File: config.mk
export PLATFORM = asap7
export DESIGN_NAME = csi2_modport_sink_flat
export DESIGN_NICKNAME = d
export VERILOG_FILES = /design/src/rtl/csi2_modport_sink_if.sv /design/src/rtl/csi2_modport_sink.sv /design/src/flat_wrapper.sv
export SDC_FILE = /design/constraint.sdc
export NUM_CORES = 1
export LEC_CHECK = 0
export ABC_AREA = 1
export BUFFER_PORTS_ARGS = -buffer_cell BUFx2_ASAP7_75t_R
export CAP_MARGIN = 25
export CORE_MARGIN = 1
export CORE_UTILIZATION = 30
export CORNER = BC
export DETAILED_ROUTE_END_ITERATION = 10
export PLACE_DENSITY = 0.55
export SLEW_MARGIN = 5
export SYNTH_ARGS = -nofsm -noshare
export SYNTH_HDL_FRONTEND = slang
export SYNTH_SLANG_ARGS = --single-unit
File: constraint.sdc
# times in ps, capacitances in fF
create_clock -name tb_clk -period 1010 [get_ports tb_clk]
set_clock_uncertainty 15 [all_clocks]
set_input_delay 50.5 -clock tb_clk [delete_from_list [all_inputs] [get_ports tb_clk]]
set_output_delay 50.5 -clock tb_clk [all_outputs]
set_load 5 [all_outputs]
File: src/rtl/csi2_modport_sink_if.sv
// rtl/csi2_modport_sink_if.sv - C-PHY lane bundle and decoded-word outputs
interface csi2_modport_sink_if #(
    parameter int NUM_LANES = 1
);
    logic [NUM_LANES-1:0][2:0] cphy_lane_signals;
    logic [NUM_LANES*16-1:0]   rx_word;
    logic [NUM_LANES-1:0]      rx_valid;
    logic [NUM_LANES-1:0]      rx_err;
    logic [NUM_LANES-1:0]      lane_active;

    modport master (
        output cphy_lane_signals,
        input  rx_word,
        input  rx_valid,
        input  rx_err,
        input  lane_active
    );

    modport slave (
        input  cphy_lane_signals,
        output rx_word,
        output rx_valid,
        output rx_err,
        output lane_active
    );
endinterface

File: src/rtl/csi2_modport_sink.sv
// rtl/csi2_modport_sink.sv - C-PHY receive front end: wire-state decode and 7-symbol word packing
module csi2_modport_sink #(
    parameter int NUM_LANES = 1
) (
    input  logic                 tb_clk,
    input  logic                 reset,
    csi2_modport_sink_if.slave   lanes
);

    genvar g;
    generate
        for (g = 0; g < NUM_LANES; g++) begin : g_lane
            logic [2:0]  r_samp;
            logic [2:0]  r_prev;
            logic        r_prev_ok;
            logic [2:0]  r_cnt;
            logic [16:0] r_acc;
            logic [15:0] r_word;
            logic        r_valid;
            logic        r_err;
            logic        r_active;

            logic        w_ok;
            logic [2:0]  w_idx;
            logic [2:0]  w_diff;
            logic [2:0]  w_sym;
            logic [16:0] w_v;

            logic [2:0]  w_prev_n;
            logic        w_prev_ok_n;
            logic [2:0]  w_cnt_n;
            logic [16:0] w_acc_n;
            logic [15:0] w_word_n;
            logic        w_valid_n;
            logic        w_err_n;

            // Map the sampled wire code onto its ring index; anything off the ring (incl. X/Z) is idle.
            always_comb begin
                w_ok  = 1'b1;
                w_idx = 3'd0;
                case (r_samp)
                    3'b100:  w_idx = 3'd0;
                    3'b110:  w_idx = 3'd1;
                    3'b010:  w_idx = 3'd2;
                    3'b011:  w_idx = 3'd3;
                    3'b001:  w_idx = 3'd4;
                    3'b101:  w_idx = 3'd5;
                    default: w_ok  = 1'b0;
                endcase
            end

            // Ring distance (1..5), symbol, and candidate base-5 accumulation.
            always_comb begin
                w_diff = (w_idx >= r_prev) ? (w_idx - r_prev) : (3'd6 - (r_prev - w_idx));
                w_sym  = w_diff - 3'd1;
                w_v    = (r_acc * 17'd5) + {14'd0, w_sym};
            end

            // Next-state for the lane: idle/abort, first state, hold, or symbol.
            always_comb begin
                w_prev_n    = r_prev;
                w_prev_ok_n = r_prev_ok;
                w_cnt_n     = r_cnt;
                w_acc_n     = r_acc;
                w_word_n    = r_word;
                w_valid_n   = 1'b0;
                w_err_n     = 1'b0;
                if (!w_ok) begin
                    w_prev_ok_n = 1'b0;
                    w_cnt_n     = 3'd0;
                    w_acc_n     = 17'd0;
                    w_err_n     = (r_cnt != 3'd0);
                end else if (!r_prev_ok) begin
                    w_prev_n    = w_idx;
                    w_prev_ok_n = 1'b1;
                end else if (w_idx != r_prev) begin
                    w_prev_n = w_idx;
                    if (r_cnt == 3'd6) begin
                        w_cnt_n = 3'd0;
                        w_acc_n = 17'd0;
                        if (!w_v[16]) begin
                            w_word_n  = w_v[15:0];
                            w_valid_n = 1'b1;
                        end else begin
                            w_err_n = 1'b1;
                        end
                    end else begin
                        w_cnt_n = r_cnt + 3'd1;
                        w_acc_n = w_v;
                    end
                end
            end

            // Sample stage and decode-stage state registers; reset discards any partial word.
            always_ff @(posedge tb_clk) begin
                if (reset) begin
                    r_samp    <= 3'b000;
                    r_prev    <= 3'd0;
                    r_prev_ok <= 1'b0;
                    r_cnt     <= 3'd0;
                    r_acc     <= 17'd0;
                    r_word    <= 16'd0;
                    r_valid   <= 1'b0;
                    r_err     <= 1'b0;
                    r_active  <= 1'b0;
                end else begin
                    r_samp    <= lanes.cphy_lane_signals[g];
                    r_prev    <= w_prev_n;
                    r_prev_ok <= w_prev_ok_n;
                    r_cnt     <= w_cnt_n;
                    r_acc     <= w_acc_n;
                    r_word    <= w_word_n;
                    r_valid   <= w_valid_n;
                    r_err     <= w_err_n;
                    r_active  <= w_ok;
                end
            end

            assign lanes.rx_word[16*g +: 16] = r_word;
            assign lanes.rx_valid[g]         = r_valid;
            assign lanes.rx_err[g]           = r_err;
            assign lanes.lane_active[g]      = r_active;
        end
    endgenerate

endmodule

File: src/flat_wrapper.sv
// flat-port wrapper written by rule: the top's interface ports become plain ports
module csi2_modport_sink_flat 
#(
    parameter int NUM_LANES = 1
)
  (tb_clk, reset, lanes_cphy_lane_signals, lanes_rx_word, lanes_rx_valid, lanes_rx_err, lanes_lane_active);
  csi2_modport_sink_if #(.NUM_LANES(NUM_LANES)) lanes_i ();
  input  logic tb_clk;
  input  logic reset;
  input wire logic [$bits(lanes_i.cphy_lane_signals)-1:0] lanes_cphy_lane_signals;
  output wire logic [$bits(lanes_i.rx_word)-1:0] lanes_rx_word;
  output wire logic [$bits(lanes_i.rx_valid)-1:0] lanes_rx_valid;
  output wire logic [$bits(lanes_i.rx_err)-1:0] lanes_rx_err;
  output wire logic [$bits(lanes_i.lane_active)-1:0] lanes_lane_active;
  assign lanes_i.cphy_lane_signals = lanes_cphy_lane_signals;
  assign lanes_rx_word = lanes_i.rx_word;
  assign lanes_rx_valid = lanes_i.rx_valid;
  assign lanes_rx_err = lanes_i.rx_err;
  assign lanes_lane_active = lanes_i.lane_active;
  csi2_modport_sink #(.NUM_LANES(NUM_LANES)) u_core (.tb_clk(tb_clk), .reset(reset), .lanes(lanes_i));
endmodule
File: asap7_excerpts/config.mk
# Excerpt of asap7/config.mk
# The design's config.mk overrides what is set with ?=.
export DONT_USE_CELLS          = *x1p*_ASAP7* *xp*_ASAP7*
export DONT_USE_CELLS          += SDF* ICG*
export PLACE_DENSITY ?= 0.60
export MIN_ROUTING_LAYER       ?= M2
export MIN_CLK_ROUTING_LAYER   ?= M4
export MAX_ROUTING_LAYER       ?= M7
File: asap7_excerpts/tech.lef
# Excerpt of asap7/lef/asap7_tech_1x_201209.lef
LAYER M2
  TYPE ROUTING ;
  DIRECTION HORIZONTAL ;
  WIDTH 0.018 ;
  PITCH 0.045 0.036 ;
END M2
LAYER M3
  TYPE ROUTING ;
  DIRECTION VERTICAL ;
  PITCH 0.036 ;
  WIDTH 0.018 ;
END M3
LAYER M4
  TYPE ROUTING ;
  DIRECTION HORIZONTAL ;
  PITCH 0.048 ;
  WIDTH 0.024 ;
END M4
LAYER M5
  TYPE ROUTING ;
  DIRECTION VERTICAL ;
  PITCH 0.048 ;
  WIDTH 0.024 ;
END M5
LAYER M6
  TYPE ROUTING ;
  DIRECTION HORIZONTAL ;
  PITCH 0.064 ;
  WIDTH 0.032 ;
END M6
LAYER M7
  TYPE ROUTING ;
  DIRECTION VERTICAL ;
  PITCH 0.064 ;
  WIDTH 0.032 ;
  TYPE ROUTING ;
  DIRECTION VERTICAL ;
END M7
# Excerpt of asap7/lef/asap7sc7p5t_28_R_1x_220121a.lef
SITE asap7sc7p5t
  CLASS CORE ;
  SIZE 0.054 BY 0.270 ;
END asap7sc7p5t
File: asap7_excerpts/setRC.tcl
# Excerpt of asap7/setRC.tcl
# kohm/um and fF/um, for estimates until the routed wires are extracted.
set_layer_rc -layer M2 -resistance 4.62311E-02 -capacitance 1.84542E-01
set_layer_rc -layer M3 -resistance 3.63251E-02 -capacitance 1.53955E-01
set_layer_rc -layer M4 -resistance 2.03083E-02 -capacitance 1.89434E-01
set_layer_rc -layer M5 -resistance 1.93005E-02 -capacitance 1.71593E-01
set_layer_rc -layer M6 -resistance 1.18619E-02 -capacitance 1.76146E-01
set_layer_rc -layer M7 -resistance 1.25311E-02 -capacitance 1.47030E-01
set_wire_rc -signal -resistance 3.23151E-02 -capacitance 1.73323E-01
set_wire_rc -clock -resistance 5.13971E-02 -capacitance 1.44549E-01
File: asap7_excerpts/cells.lib
/* Parts of the Liberty data used for synthesis and timing (excerpt, values as in the source).
   Cells: for some kinds of gate, the type with the most total area after synthesis of run 1. Some
   cells of the worst setup path after synthesis of run 1 are included. Delay tables are given for
   some arcs of that path, cut to the rows and columns near its slews and loads. Where several
   tables fit an arc's edges, the slowest sets its delay; tables that set no delay on this path are
   left out. Units and nominal conditions, the same in each file, are given once. Other cells,
   attributes and tables are omitted. */
/* asap7/lib/NLDM/asap7sc7p5t_AO_RVT_FF_nldm_211120.lib.gz */
library (asap7sc7p5t_AO_RVT_FF_nldm_211120) {
  delay_model : table_lookup;
  capacitive_load_unit (1,ff);
  leakage_power_unit : "1pW";
  time_unit : "1ps";
  voltage_unit : "1V";
  nom_temperature : 0;
  nom_voltage : 0.77;
  operating_conditions (PVT_0P77V_0C) {
    process : 1;
    temperature : 0;
    voltage : 0.77;
  }
  lu_table_template (delay_template_7x7_x1) {
    variable_1 : input_net_transition;
    variable_2 : total_output_net_capacitance;
  }
  cell (AOI211x1_ASAP7_75t_R) {
    area : 0.17496;
    pin (Y) {
      direction : output;
      function : "(!A1 * !B * !C) + (!A2 * !B * !C)";
      timing () {
        related_pin : "A1";
        timing_sense : negative_unate;
        timing_type : combinational;
        cell_fall (delay_template_7x7_x1) {
          index_1 ("5, 10, 20");
          index_2 ("1.44, 2.88");
          values ( \
            "14.1946, 20.0739", \
            "15.143, 21.05", \
            "17.0942, 22.98" \
          );
        }
      }
    }
    pin (A1) {
      direction : input;
      capacitance : 0.91577;
    }
    pin (A2) {
      direction : input;
      capacitance : 0.997;
    }
    pin (B) {
      direction : input;
      capacitance : 0.975073;
    }
    pin (C) {
      direction : input;
      capacitance : 1.05968;
    }
  }
  cell (AOI21x1_ASAP7_75t_R) {
    area : 0.11664;
    leakage_power () {
      value : 80.7926;
    }
    pin (Y) {
      direction : output;
      function : "(!A1 * !B) + (!A2 * !B)";
    }
    pin (A1) {
      direction : input;
      capacitance : 1.23979;
    }
    pin (A2) {
      direction : input;
      capacitance : 1.08977;
    }
    pin (B) {
      direction : input;
      capacitance : 1.24162;
    }
  }
}
/* asap7/lib/NLDM/asap7sc7p5t_INVBUF_RVT_FF_nldm_220122.lib.gz */
library (asap7sc7p5t_INVBUF_RVT_FF_nldm_211120) {
  lu_table_template (delay_template_7x7_x1) {
    variable_1 : input_net_transition;
    variable_2 : total_output_net_capacitance;
  }
  cell (BUFx12f_ASAP7_75t_R) {
    area : 0.26244;
    pin (Y) {
      direction : output;
      function : "A";
      timing () {
        related_pin : "A";
        timing_sense : positive_unate;
        timing_type : combinational;
        cell_rise (delay_template_7x7_x1) {
          index_1 ("10, 20, 40");
          index_2 ("11.52, 23.04");
          values ( \
            "15.1454, 18.3575", \
            "17.655, 20.8807", \
            "21.0962, 24.3763" \
          );
        }
      }
    }
    pin (A) {
      direction : input;
      capacitance : 2.60175;
    }
  }
  cell (INVx1_ASAP7_75t_R) {
    area : 0.04374;
    pin (Y) {
      direction : output;
      function : "!A";
      timing () {
        related_pin : "A";
        timing_sense : negative_unate;
        timing_type : combinational;
        cell_rise (delay_template_7x7_x1) {
          index_1 ("5, 10, 20, 40, 80");
          index_2 ("0.72, 1.44, 2.88");
          values ( \
            "5.14806, 7.10554, 10.9386", \
            "6.61307, 8.77241, 12.5882", \
            "8.68634, 11.5546, 16.0743", \
            "11.5826, 15.3862, 21.4407", \
            "15.5679, 20.7902, 28.861" \
          );
        }
      }
    }
    pin (A) {
      direction : input;
      capacitance : 0.683716;
    }
  }
}
/* asap7/lib/NLDM/asap7sc7p5t_OA_RVT_FF_nldm_211120.lib.gz */
library (asap7sc7p5t_OA_RVT_FF_nldm_211120) {
  lu_table_template (delay_template_7x7_x1) {
    variable_1 : input_net_transition;
    variable_2 : total_output_net_capacitance;
  }
  cell (OAI21x1_ASAP7_75t_R) {
    area : 0.11664;
    leakage_power () {
      value : 91.5746;
    }
    pin (Y) {
      direction : output;
      function : "(!A1 * !A2) + (!B)";
      timing () {
        related_pin : "A2";
        timing_sense : negative_unate;
        timing_type : combinational;
        cell_rise (delay_template_7x7_x1) {
          index_1 ("5, 10, 20, 40");
          index_2 ("0.72, 1.44, 2.88");
          values ( \
            "7.62249, 9.5004, 13.1941", \
            "8.79694, 10.7015, 14.4116", \
            "10.6223, 12.7978, 16.8088", \
            "13.2696, 15.9262, 20.5735" \
          );
        }
      }
    }
    pin (A1) {
      direction : input;
      capacitance : 1.23921;
    }
    pin (A2) {
      direction : input;
      capacitance : 1.07892;
    }
    pin (B) {
      direction : input;
      capacitance : 1.37889;
    }
  }
}
/* asap7/lib/NLDM/asap7sc7p5t_SIMPLE_RVT_FF_nldm_211120.lib.gz */
library (asap7sc7p5t_SIMPLE_RVT_FF_nldm_250407) {
  lu_table_template (delay_template_7x7) {
    variable_1 : input_net_transition;
    variable_2 : total_output_net_capacitance;
  }
  cell (AND2x2_ASAP7_75t_R) {
    area : 0.08748;
    pin (Y) {
      direction : output;
      function : "(A * B)";
      timing () {
        related_pin : "B";
        timing_sense : positive_unate;
        timing_type : combinational;
        cell_fall (delay_template_7x7) {
          index_1 ("10, 20");
          index_2 ("1.44, 2.88");
          values ( \
            "15.5715, 17.8149", \
            "18.7696, 20.9977" \
          );
        }
      }
    }
    pin (A) {
      direction : input;
      capacitance : 0.565527;
    }
    pin (B) {
      direction : input;
      capacitance : 0.577011;
    }
  }
  cell (FAx1_ASAP7_75t_R) {
    area : 0.20412;
    pin (CON) {
      direction : output;
      function : "(!A * !B) + (!A * !CI) + (!B * !CI)";
    }
    pin (SN) {
      direction : output;
      function : "(A * B * !CI) + (A * !B * CI) + (!A * B * CI) + (!A * !B * !CI)";
      timing () {
        related_pin : "CI";
        timing_sense : positive_unate;
        timing_type : combinational;
        when : "(!A * B)";
        cell_fall (delay_template_7x7) {
          index_1 ("20, 40");
          index_2 ("0.72, 1.44, 2.88, 5.76");
          values ( \
            "30.5261, 39.8049, 57.9584, 93.8075", \
            "35.7476, 45.6047, 64.1416, 100.149" \
          );
        }
      }
    }
    pin (A) {
      direction : input;
      capacitance : 2.04328;
    }
    pin (B) {
      direction : input;
      capacitance : 2.24198;
    }
    pin (CI) {
      direction : input;
      capacitance : 1.65129;
    }
  }
  cell (NAND2x1_ASAP7_75t_R) {
    area : 0.08748;
    cell_leakage_power : 73.0228;
    leakage_power () {
      value : 73.0228;
    }
    pin (Y) {
      direction : output;
      function : "(!A) + (!B)";
    }
    pin (A) {
      direction : input;
      capacitance : 1.07898;
    }
    pin (B) {
      direction : input;
      capacitance : 1.08055;
    }
  }
  cell (XOR2x2_ASAP7_75t_R) {
    area : 0.16038;
    cell_leakage_power : 157.72;
    leakage_power () {
      value : 157.72;
    }
    pin (Y) {
      direction : output;
      function : "(A * !B) + (!A * B)";
      timing () {
        related_pin : "A";
        timing_sense : non_unate;
        timing_type : combinational;
        cell_rise (delay_template_7x7) {
          index_1 ("10, 20");
          index_2 ("2.88, 5.76");
          values ( \
            "27.5928, 32.0635", \
            "30.1879, 34.6614" \
          );
        }
      }
    }
    pin (A) {
      direction : input;
      capacitance : 0.995826;
    }
    pin (B) {
      direction : input;
      capacitance : 1.08174;
    }
  }
}
/* asap7/lib/NLDM/asap7sc7p5t_SEQ_RVT_FF_nldm_220123.lib */
library (asap7sc7p5t_SEQ_RVT_FF_nldm_220123) {
  cell (DFFHQNx1_ASAP7_75t_R) {
    area : 0.2916;
    leakage_power () {
      value : 150.698;
    }
    pin (QN) {
      direction : output;
      function : "IQN";
    }
    pin (CLK) {
      direction : input;
      capacitance : 0.52201;
    }
    pin (D) {
      direction : input;
      capacitance : 0.62135;
    }
    ff (IQN,IQNN) {
      clocked_on : "CLK";
      next_state : "!D";
    }
  }
}
Word level (Yosys, flattened, before mapping). Cells that the tools add are included.

Div/mod/pow operators: 0. Magnitude comparators: 1. Reduce and logical (&&, ||, !) cells: 7. Bitwise logic cells: 5. Eq/ne operators: 9. Muxes and demuxes: 14. $add $sub $neg: 6. Shifts and indexed selects: 0. Multiply operators: 1.

Operators by type and width (count): $add 17x3->17 (1); $mul 17x3->17 const B (1); $mux 17 (1); $pmux 3 s5 (1); $eq 3x3->1 const B (4); $mux 3 (4); $mux 1 (8); $eq 3x2->1 const B (2); $reduce_or 6->1 (1); $sub 3x3->3 (2); $not 1->1 (5); $reduce_and 5->1 (1); $reduce_or 5->1 (1); $reduce_and 2->1 (2); $add 3x1->3 const B (1); $eq 3x1->1 const B (1); $ge 3x3->1 (1); $ne 3x3->1 (1); $reduce_bool 3->1 (1); $sub 3x1->3 const B (1); $sub 3x3->3 const A (1); $ne 2x2->1 const B (1); $reduce_or 2->1 (1).

Bits in latches: 0. Memories: 0. Register bits: 46. Bits in writable memories: 0. Bits in read-only memories: 0. Input bits: 5.

Logic depth before layout (Yosys ltp). Gate-level depths: netlist of run 1.

Depth after elaboration: 12. Depth in mapped cells: 23. Gate-level depth less buffers: 22.

Least setup slack after synthesis of run 1. Ideal clock, no wire load.

Path type: reg-to-reg. Start: register u_core.g_lane[0].r_samp[1]. End: register u_core.g_lane[0].r_acc[15]. Stages on the path, launching flop included: 23. Arrival: 420.0 ps. Path slack: 561.9 ps. Cells stage by stage: DFFHQNx1 > BUFx12f > INVx8 > OAI21x1 > AOI211x1 > FAx1 > INVx1 > NOR2x1 > OAI21x1 > NAND2x2 > AOI21x1 > NOR2x1 > FAx1 > INVx1 > AND2x2 > INVx1 > AOI21x1 > OAI21x1 > AOI21x1 > AOI21x1 > XOR2x2 > NAND2x1 > AOI21x1.

Cells in the longest elaborated chain, start to end: 8.

RTL lines: start, declared (RTL line csi2_modport_sink.sv:13) `logic [2:0] r_samp;`; start signal, assigned (RTL line csi2_modport_sink.sv:107) `r_samp <= lanes.cphy_lane_signals[g];`; $eq 3x3->1, or another cell as far along (RTL line csi2_modport_sink.sv:41) `case (r_samp)`; $pmux 3 s5 (RTL line csi2_modport_sink.sv:41); $sub 3x3->3 (2 in a row) (RTL line csi2_modport_sink.sv:54) `w_diff = (w_idx >= r_prev) ? (w_idx - r_prev) : (3'd6 - (r_prev - w_idx));`; $mux 3 (RTL line csi2_modport_sink.sv:54); $sub 3x1->3 (RTL line csi2_modport_sink.sv:55) `w_sym = w_diff - 3'd1;`; $add 17x3->17 (RTL line csi2_modport_sink.sv:56) `w_v = (r_acc * 17'd5) + {14'd0, w_sym};`; $mux 17 (RTL line csi2_modport_sink.sv:78) `if (r_cnt == 3'd6) begin`; end signal, assigned (RTL line csi2_modport_sink.sv:111) `r_acc <= w_acc_n;`; end, declared (RTL line csi2_modport_sink.sv:17) `logic [16:0] r_acc;`.

Several ways; a longest one is shown, not always the timed one. A chain may end at the register's enable or synchronous reset.

Final worst setup path of run 1.
Start: register u_core.g_lane[0].r_samp[1]. End: register u_core.g_lane[0].r_word[8] (netlist: u_core.lanes.rx_word[8]).

Cells in the longest elaborated chain, start to end: 9.

RTL lines: $eq 3x3->1, or another cell as far along (RTL line csi2_modport_sink.sv:41); $pmux 3 s5 (RTL line csi2_modport_sink.sv:41); $sub 3x3->3 (2 in a row) (RTL line csi2_modport_sink.sv:54); $mux 3 (RTL line csi2_modport_sink.sv:54); $sub 3x1->3 (RTL line csi2_modport_sink.sv:55); $add 17x3->17 (RTL line csi2_modport_sink.sv:56); $not 1->1 (no line); $reduce_and 5->1 (no line); end signal, assigned (RTL line csi2_modport_sink.sv:112) `r_word <= w_word_n;`; end, declared (RTL line csi2_modport_sink.sv:18) `logic [15:0] r_word;`.

Several ways; a longest one is shown, not always the timed one.

The excerpt's cells in the synthesized netlist of run 1.
Cells by type: DFFHQNx1 (count 45, total area 13.122 µm²); XOR2x2 (count 40, total area 6.415 µm²); AOI21x1 (count 47, total area 5.482 µm²); NAND2x1 (count 50, total area 4.374 µm²); OAI21x1 (count 37, total area 4.316 µm²); AND2x2 (count 39, total area 3.412 µm²); INVx1 (count 74, total area 3.237 µm²); FAx1 (count 4, total area 0.816 µm²); BUFx12f (count 2, total area 0.525 µm²); AOI211x1 (count 1, total area 0.175 µm²); types not in the excerpt (22) (count 169, total area 17.525 µm²); all cells (count 508, total area 59.399 µm²).

Worst setup path after synthesis of run 1, arc by arc. Ideal clock, no wire load.

Path type: reg-to-reg. Launch clock arrival: 0.0 ps.

Arc by arc: DFFHQNx1 (pins CLK -> QN, edges rise -> rise, slew at the input 0.0 ps, fanout 1, load capacitance 2.60 fF, cell delay 39.9 ps); BUFx12f (pins A -> Y, edges rise -> rise, slew at the input 24.3 ps, fanout 6, load capacitance 11.74 fF, cell delay 18.4 ps); INVx8 (pins A -> Y, edges rise -> fall, slew at the input 10.9 ps, fanout 4, load capacitance 6.94 fF, cell delay 6.6 ps); OAI21x1 (pins A2 -> Y, edges fall -> rise, slew at the input 7.6 ps, fanout 2, load capacitance 1.99 fF, cell delay 11.5 ps); AOI211x1 (pins A1 -> Y, edges rise -> fall, slew at the input 18.1 ps, fanout 2, load capacitance 2.73 fF, cell delay 22.0 ps); FAx1 (pins CI -> SN, edges fall -> fall, slew at the input 34.9 ps, fanout 3, load capacitance 2.82 fF, cell delay 61.8 ps); INVx1 (pins A -> Y, edges fall -> rise, slew at the input 47.9 ps, fanout 2, load capacitance 2.13 fF, cell delay 19.6 ps); NOR2x1 (pins A -> Y, edges rise -> fall, slew at the input 24.0 ps, fanout 1, load capacitance 1.22 fF, cell delay 13.1 ps); OAI21x1 (pins A1 -> Y, edges fall -> rise, slew at the input 14.5 ps, fanout 4, load capacitance 5.71 fF, cell delay 23.4 ps); NAND2x2 (pins B -> Y, edges rise -> fall, slew at the input 39.2 ps, fanout 2, load capacitance 2.48 fF, cell delay 11.4 ps); AOI21x1 (pins A1 -> Y, edges fall -> rise, slew at the input 15.2 ps, fanout 6, load capacitance 6.24 fF, cell delay 23.7 ps); NOR2x1 (pins A -> Y, edges rise -> fall, slew at the input 41.4 ps, fanout 2, load capacitance 3.33 fF, cell delay 23.4 ps); FAx1 (pins B -> CON, edges fall -> rise, slew at the input 27.7 ps, fanout 1, load capacitance 0.68 fF, cell delay 21.1 ps); INVx1 (pins A -> Y, edges rise -> fall, slew at the input 28.0 ps, fanout 2, load capacitance 1.65 fF, cell delay 12.0 ps); AND2x2 (pins B -> Y, edges fall -> fall, slew at the input 14.7 ps, fanout 2, load capacitance 1.32 fF, cell delay 16.9 ps); INVx1 (pins A -> Y, edges fall -> rise, slew at the input 7.0 ps, fanout 1, load capacitance 1.24 fF, cell delay 7.2 ps); AOI21x1 (pins B -> Y, edges rise -> fall, slew at the input 9.6 ps, fanout 1, load capacitance 1.08 fF, cell delay 7.2 ps); OAI21x1 (pins A2 -> Y, edges fall -> rise, slew at the input 13.2 ps, fanout 2, load capacitance 2.17 fF, cell delay 13.3 ps); AOI21x1 (pins A2 -> Y, edges rise -> fall, slew at the input 20.0 ps, fanout 2, load capacitance 2.19 fF, cell delay 11.8 ps); AOI21x1 (pins A2 -> Y, edges fall -> rise, slew at the input 16.3 ps, fanout 1, load capacitance 0.92 fF, cell delay 10.5 ps); XOR2x2 (pins A -> Y, edges rise -> rise, slew at the input 12.5 ps, fanout 2, load capacitance 3.18 fF, cell delay 28.7 ps); NAND2x1 (pins B -> Y, edges rise -> fall, slew at the input 14.1 ps, fanout 1, load capacitance 1.09 fF, cell delay 7.8 ps); AOI21x1 (pins A2 -> Y, edges fall -> rise, slew at the input 11.0 ps, fanout 1, load capacitance 0.62 fF, cell delay 8.7 ps).

Arrival: 420.0 ps. Data required time: 981.9 ps. Path slack: 561.9 ps.

==> reports/summary.txt, run 1 <==
Mean number of vias per cell = 6.18
Synthesis Warnings = 1
Count of vias placed by the detailed router = 3886
Share of layout cells above drive strength 1 = 0.309
Capture endpoint of the worst hold path = u_core.g_lane[0].r_samp[2]
Starting Density = 0.307
Maximum net fanout on the critical path = 10
Layout-stage area growth over the synthesis result = 7.41%
Number of library cell types mapped by synthesis = 32
Vias in the first global route = 3735
Final instance count without filler cells = 629
Residual DRC = 0
Filler cell count in the final layout = 905
Clock sink count = 45
Beginning of the worst register-to-register path = u_core.g_lane[0].r_samp[1]
Core footprint = 193 um^2
Tightest Pin Transition = 120 ps
Worst hold path class = in2reg
Largest cells by area after synthesis = DFFHQNx1_ASAP7_75t_R (22%), XOR2x2_ASAP7_75t_R (11%), AOI21x1_ASAP7_75t_R (9.2%), NAND2x1_ASAP7_75t_R (7.4%), OAI21x1_ASAP7_75t_R (7.3%)
Average cell area after synthesis = 0.117 um^2
Length in cells of the worst reg-to-reg path = 19
Count of endpoints failing hold in the final timing report = 0
Synthesized-area fraction occupied by ao, oa, aoi and oai cells = 0.252
Fin. max-slew vios = 0
Simple-gate share of the synthesized area = 0.285
Synthesized cell area = 59.4 um^2
Seq/Total Area, Yosys = 0.221
LEAKAGE = 43.2 nW
Max-cap violation count = 0
Number of violations reported at the end of detailed-routing iteration 0 = 88
Worst flop-to-flop path endpoint = u_core.lanes.rx_word[8]
Setup slack of the most critical reg-to-reg path = 492 ps
Most common cell after layout, fill and taps aside = INVx1_ASAP7_75t_R
Later-pin clock latency in the skew report = 46 ps
Multi-input gate area = 40.8 um^2
Share of the clock period used by the worst path = 0.513
IO Port Bufs = 23
Proportion of synthesized flip-flops having asynchronous set or reset = 0
Primary flip-flop cell chosen by synthesis mapping = DFFHQNx1_ASAP7_75t_R
Buffer count from post-CTS setup fixing = 0
Die footprint = 258 um^2
Wire length of the first global-routing pass = 1790 um
Power density of the placed cells = 2500 nW/um^2
Number of levels the H-tree was split into = 2
Clock tree from TritonCTS = built
Data arrival time of the critical path = 536 ps
Final setup violation count = 0
Number of flip-flops and latches in the synthesized netlist = 45
Combinational family with the most area after synthesis = simple AND/OR/NAND/NOR gates
Final HPWL DP = 881 um
Max Freq = 1930 MHz
Depth of the worst hold-timing path = 3
Post-synthesis xor/xnor area fraction = 0.130
Net count after synthesis = 517
Critical path start-end classification = reg2reg
Required time at the endpoint of the critical path = 1029 ps
N_diodes = 0
Kind of end point of the critical path = flop
Startpoint types = flop
All-layer global routing usage = 0.0531
Number of buffers added by the clock tree synthesis step = 5
Antenna violation net count after detailed routing = 0
Clock transition at the registers of the reported paths = 24 ps
Largest net degree at the start of global routing = 20
Number of top-level pins = 24
Worst-case vdd ir drop = 814 uV
Share of the synthesized area in the top cell type = 0.221
CTS Buffer Depth = 2
Run status = complete, no violations
Final estimated routing congestion in global placement = 0.576
Worst min-delay path startpoint = lanes_cphy_lane_signals[2]
Adder-Cell Fraction of Synth Area = 0.0204
Total length of routed wires = 1090 um
Horizontal die dimension = 16.1 um
Final Net Count = 535
Die Ht = 16.1 um
Commonest cells after routing, fill and taps aside = INVx1_ASAP7_75t_R (74), NAND2x1_ASAP7_75t_R (50), AOI21x1_ASAP7_75t_R (47)
Synthesized instance count = 508
Critical Path Source = u_core.g_lane[0].r_samp[1]
Worst slew margin relative to its limit = 0.626
Drt wl/cell = 1.73 um
Cell type with the largest total area after synthesis = DFFHQNx1_ASAP7_75t_R
Crit path time final = 518 ps
Sequential cell area in the final layout = 13.1 um^2
Total Negative Setup Slacks = 0 ps
RSZ-0062 raised after global routing = false
Std cell rows = 51
CTS Root Buffer Type = BUFx4_ASAP7_75t_R
Placed cell count = 618
Total congestion overflow after global routing = 0
Count of TritonRoute iterations in the first routing pass = 3
==> cell usage after synthesis (2+ instances only) <==
library cell and instances:
BUFx2_ASAP7_75t_R 11, BUFx6f_ASAP7_75t_R 3, NOR2x1_ASAP7_75t_R 39, XOR2x2_ASAP7_75t_R 40
OA211x2_ASAP7_75t_R 3, MAJx2_ASAP7_75t_R 3, INVx1_ASAP7_75t_R 74, AO22x1_ASAP7_75t_R 5
BUFx12f_ASAP7_75t_R 2, AND3x1_ASAP7_75t_R 17, OA21x2_ASAP7_75t_R 6, AOI21x1_ASAP7_75t_R 47
OAI21x1_ASAP7_75t_R 37, DFFHQNx1_ASAP7_75t_R 45, OR2x2_ASAP7_75t_R 6, NOR2x2_ASAP7_75t_R 2
INVx2_ASAP7_75t_R 4, AND2x2_ASAP7_75t_R 39, NAND3x1_ASAP7_75t_R 5, NAND2x1_ASAP7_75t_R 50
XNOR2x2_ASAP7_75t_R 8, AND4x1_ASAP7_75t_R 2, AO21x1_ASAP7_75t_R 33, AO221x1_ASAP7_75t_R 2
FAx1_ASAP7_75t_R 4, NAND2x2_ASAP7_75t_R 15
==> logic make-up (layout without fill, tap and decap cells) <==
family | count (synthesis) | in the layout
fa+ha+maj | 7 | 7
flops | 45 | 45
buf+inv | 96 | 115
xor+xnor | 48 | 48
compound gates | 135 | 135
simple gates | 177 | 177
==> final cells by class <==
type	instances	share of cell area
inverter	80	0.0578
sequential	45	0.206
timing repair buffer	27	0.0329
multi-input combinational	367	0.640
clock inverter	3	0.00914
clock buffer	5	0.00800
tap	102	0.0466
==> sequential cells by signal, summed over array words and instances, names as in the netlist <==
name / flops
u_core.lanes.lane_active: 1
u_core.lanes.rx_valid: 1
u_core.lanes.rx_err: 1
u_core.g_lane.r_prev: 3
u_core.lanes.rx_word: 16
u_core.g_lane.r_acc: 17
u_core.g_lane.r_cnt: 3
u_core.g_lane.r_samp: 3
==> per-stage QoR <==
stage	total power, mW	util	instance area (um^2)	hold WS (ps)	setup WS (ps)
floorplan	0.114	-	59.4	34.0	562
global placement	0.117	0.322	62.3	28.4	495
detailed placement	0.117	0.323	62.5	28.6	500
CTS	0.160	0.330	63.8	9.09	495
global route	0.164	0.330	63.8	8.11	471
finish	0.159	0.330	63.8	10.2	492
==> layer usage <==
layer	GRT usage	wire, um	share of wire	vias to the layer above
M1	-	-	-	1636
M2	0.117	447	0.41	2129
M3	0.114	569	0.52	103
M4	0.0122	49	0.045	18
M5	0.0122	23	0.021	0
M6	0	0	0	0
M7	0	0	0	-
==> what timing repair did <==
action,4_1_cts,5_1_grt
endpoints found under the setup margin,0,0
hold buffers,3,0
endpoints found under the hold margin,3,0
gates resized for setup,0,0
==> worst max-delay path by stage <==
stage / to / slack, ps
finish: u_core.lanes.rx_word[8] / 492
global route: u_core.lanes.rx_word[8] / 471
CTS: u_core.lanes.rx_word[9] / 495
detailed placement: u_core.lanes.rx_word[15] / 500
global placement: u_core.lanes.rx_word[10] / 495
floorplan: u_core.g_lane[0].r_acc[15] / 562
==> power breakdown <==
part	total, mW	internal (mW)	leakage [nW]	switching [mW]
logic	0.0446	0.0158	35.1	0.0287
registers	0.0699	0.0679	7.40	0.00198
clock network	0.0449	0.0152	0.692	0.0297
==> critical path: stages (launching register included) <==
cell and delay [ps]:
DFFHQNx1_ASAP7_75t_R 74, INVx8_ASAP7_75t_R 13, OAI21x1_ASAP7_75t_R 15, AOI211x1_ASAP7_75t_R 26, FAx1_ASAP7_75t_R 64, INVx1_ASAP7_75t_R 19, NAND2x1_ASAP7_75t_R 22, AOI21x1_ASAP7_75t_R 21
NAND2x2_ASAP7_75t_R 16, AOI21x1_ASAP7_75t_R 20, NAND2x1_ASAP7_75t_R 25, INVx2_ASAP7_75t_R 8, AOI21x1_ASAP7_75t_R 16, OAI21x1_ASAP7_75t_R 14, AOI21x1_ASAP7_75t_R 18, NAND2x1_ASAP7_75t_R 10
AOI21x1_ASAP7_75t_R 48, BUFx10_ASAP7_75t_R 36, NAND2x2_ASAP7_75t_R 7, AOI21x1_ASAP7_75t_R 8
Power figures use the tool's default switching activity.
==> inputs of run 2 (changes only) <==
- PLACE_DENSITY: 0.55 -> 0.57
- clock period: 1010 -> 472 ps (I/O delays scaled with it)
==> run 2 against run 1 <==
Count of clock-buffer cells in the layout is 1 higher. Largest power group unchanged. Sequential power is 110% higher. Maximum frequency is 14% higher. Combinational power is 130% higher. Highest routed layer unchanged. Sequential share of layout area is 0.23 points lower. Power is 110% higher. Critical path type unchanged.
==> reports/summary.txt, run 2 (same netlist as run 1, synthesis figures left out) <==
Post-placement setup slack = 11.8 ps
Clock sink count = 45
CP max stage cell = DFFHQNx2_ASAP7_75t_R
IO Port Bufs = 23
CP max stage delay = 58 ps
Share of layout cells above drive strength 1 = 0.333
CTS Root Buffer Type = BUFx4_ASAP7_75t_R
Crit path time final = 455 ps
Largest net degree at the start of global routing = 20
Die Ht = 16.1 um
Clock tree from TritonCTS = built
Critical path start-end classification = reg2reg
Tightest Pin Transition = 111 ps
Maximum net fanout on the critical path = 6
Core footprint = 193 um^2
Net switching fraction of the power = 0.361
Count of endpoints failing hold in the final timing report = 0
Wire length of the first global-routing pass = 1840 um
Total length of routed wires = 1130 um
Mean number of vias per cell = 6.22
Clock transition at the registers of the reported paths = 24 ps
Most used cell along the critical path = AOI21x1_ASAP7_75t_R
Number of buffer and inverter stages on the critical path = 5
Register share of total power = 0.445
Later-pin clock latency in the skew report = 45 ps
Internal portion of total power = 0.214 mW
Critical path, cell by cell = INVx8 -> OAI21x1 -> AOI211x1 -> FAx1 -> BUFx3 -> INVx1 -> NOR2x1 -> OAI21x1 -> NAND2x2 -> AOI21x1 -> NOR2x1 -> FAx1 -> INVx1 -> AND2x2 -> INVx1 -> AOI21x1 -> OAI21x1 -> AOI21x1 -> AOI21x1 -> XOR2x2 -> NAND2x1 -> AOI21x1
Max-cap violation count = 0
Final estimated routing congestion in global placement = 0.569
Power density of the placed cells = 5180 nW/um^2
Residual DRC = 0
Required time at the endpoint of the critical path = 490 ps
Vias in the first global route = 3895
Std cell rows = 51
Number of top-level pins = 24
Worst-case vdd ir drop = 2110 uV
Worst hold path class = in2reg
Length in cells of the worst reg-to-reg path = 22
Antenna violation net count after detailed routing = 0
Starting Density = 0.307
Final HPWL DP = 910 um
All-layer global routing usage = 0.0539
Max Freq = 2200 MHz
N_diodes = 0
Depth of the worst hold-timing path = 3
Final worst-path setup slack = 17.3 ps
Data arrival time of the critical path = 473 ps
Total congestion overflow after global routing = 0
Relative contribution of combinational cells to total power = 0.301
Commonest cells after routing, fill and taps aside = INVx1_ASAP7_75t_R (74), NAND2x1_ASAP7_75t_R (50), AOI21x1_ASAP7_75t_R (47)
LEAKAGE = 44.2 nW
Startpoint types = flop
Crit-path leading delay family = compound AO/OA/AOI/OAI gates
Layout-stage area growth over the synthesis result = 8.89%
Number of violations reported at the end of detailed-routing iteration 0 = 59
Kind of end point of the critical path = flop
Die footprint = 258 um^2
Horizontal die dimension = 16.1 um
Number of levels the H-tree was split into = 2
Largest Register = u_core.g_lane.r_acc
Count of vias placed by the detailed router = 4014
Clock share of power = 0.254
Final Net Count = 551
Worst slew margin relative to its limit = 0.652
Share of the clock period used by the worst path = 0.963
CTS Buffer Depth = 2
Placed Instance Area = 63.0 um^2
Depth of the critical timing path with buffers and inverters included = 22
Number of flip-flops under the largest register name = 17
Final setup violation count = 0
Run status = complete, no violations
Count of TritonRoute iterations in the first routing pass = 3
Fin. max-slew vios = 0
Drt wl/cell = 1.74 um
Net load switching power = 0.121 mW
Number of buffers added by the clock tree synthesis step = 5
Most common cell after layout, fill and taps aside = INVx1_ASAP7_75t_R
Cell area after layout = 64.7 um^2
-- run 2: cell types whose count changed in the layout (fill, tap and decap cells not counted), moves of 2 or more --
| cell | change |
|---|---|
| INVx6_ASAP7_75t_R | -2 |
| DFFHQNx1_ASAP7_75t_R | -2 |
| DFFHQNx2_ASAP7_75t_R | +2 |
| BUFx2_ASAP7_75t_R | +8 |
| BUFx3_ASAP7_75t_R | +10 |
-- run 2: worst paths after layout --
check                                                start                         end  slack (ps)
worst min register to register     u_core.lanes.rx_word[5]     u_core.lanes.rx_word[5]          29
worst min-delay path                                 reset     u_core.lanes.rx_word[6]           7
worst max-delay path            u_core.g_lane[0].r_samp[1]  u_core.g_lane[0].r_acc[15]          17
worst max register to register  u_core.g_lane[0].r_samp[1]  u_core.g_lane[0].r_acc[15]          17
-- run 2: cell type report --
type / count / area, um^2
clock buffers: 6 / 0.583
clock inverters: 2 / 0.175
fillers: 920 / 129
inverters: 80 / 3.69
multi-input cells: 367 / 40.8
flip-flops and latches: 45 / 13.2
well taps: 102 / 2.97
repair buffers: 43 / 3.28
-- run 2: what timing repair did --
action,CTS,global route
setup buffers,0,2
hold buffers,10,0
endpoints found under the setup margin,0,6
gates resized for setup,0,2
endpoints found under the hold margin,19,0
-- run 2: layer usage --
metal,wire (um),up-vias,track usage
M7,0,-,0
M6,0,0,0
M5,20,0,0.00938
M4,62,18,0.0136
M3,589,124,0.118
M2,452,2204,0.118
M1,-,1668,-
-- run 2: power groups by stage --
| stage | sequential (mW) | combinational (mW) | clock (mW) |
|---|---|---|---|
| 3_5_place_dp | 0.155 | 0.0987 | 0 |
| 4_1_cts | 0.149 | 0.101 | 0.0865 |
| 2_1_floorplan | 0.154 | 0.0911 | 0 |
| 5_1_grt | 0.149 | 0.106 | 0.0906 |
| 3_3_place_gp | 0.155 | 0.0979 | 0 |
| 6_report | 0.149 | 0.101 | 0.0852 |
-- run 2: per-stage QoR --
step / std cells / setup TNS, ps / utilization / power (mW) / hold slack, ps
6_report: 645 / 0 / 0.335 / 0.335 / 6.81
5_1_grt: 645 / -1.47 / 0.335 / 0.345 / 9.52
4_1_cts: 643 / 0 / 0.333 / 0.336 / 7.65
3_5_place_dp: 625 / 0 / 0.326 / 0.253 / 22.5
3_3_place_gp: 625 / 0 / 0.326 / 0.253 / 22.6
2_1_floorplan: 508 / 0 / - / 0.245 / 10.8
-- run 2: worst register-to-register path: cells and delay by family, from the launching register on --
kind / cells / stage delay [ps]
flops: 1 / 58
buf+inv: 5 / 60
simple gates: 5 / 74
xor+xnor: 1 / 29
compound gates: 9 / 145
fa+ha+maj: 2 / 62
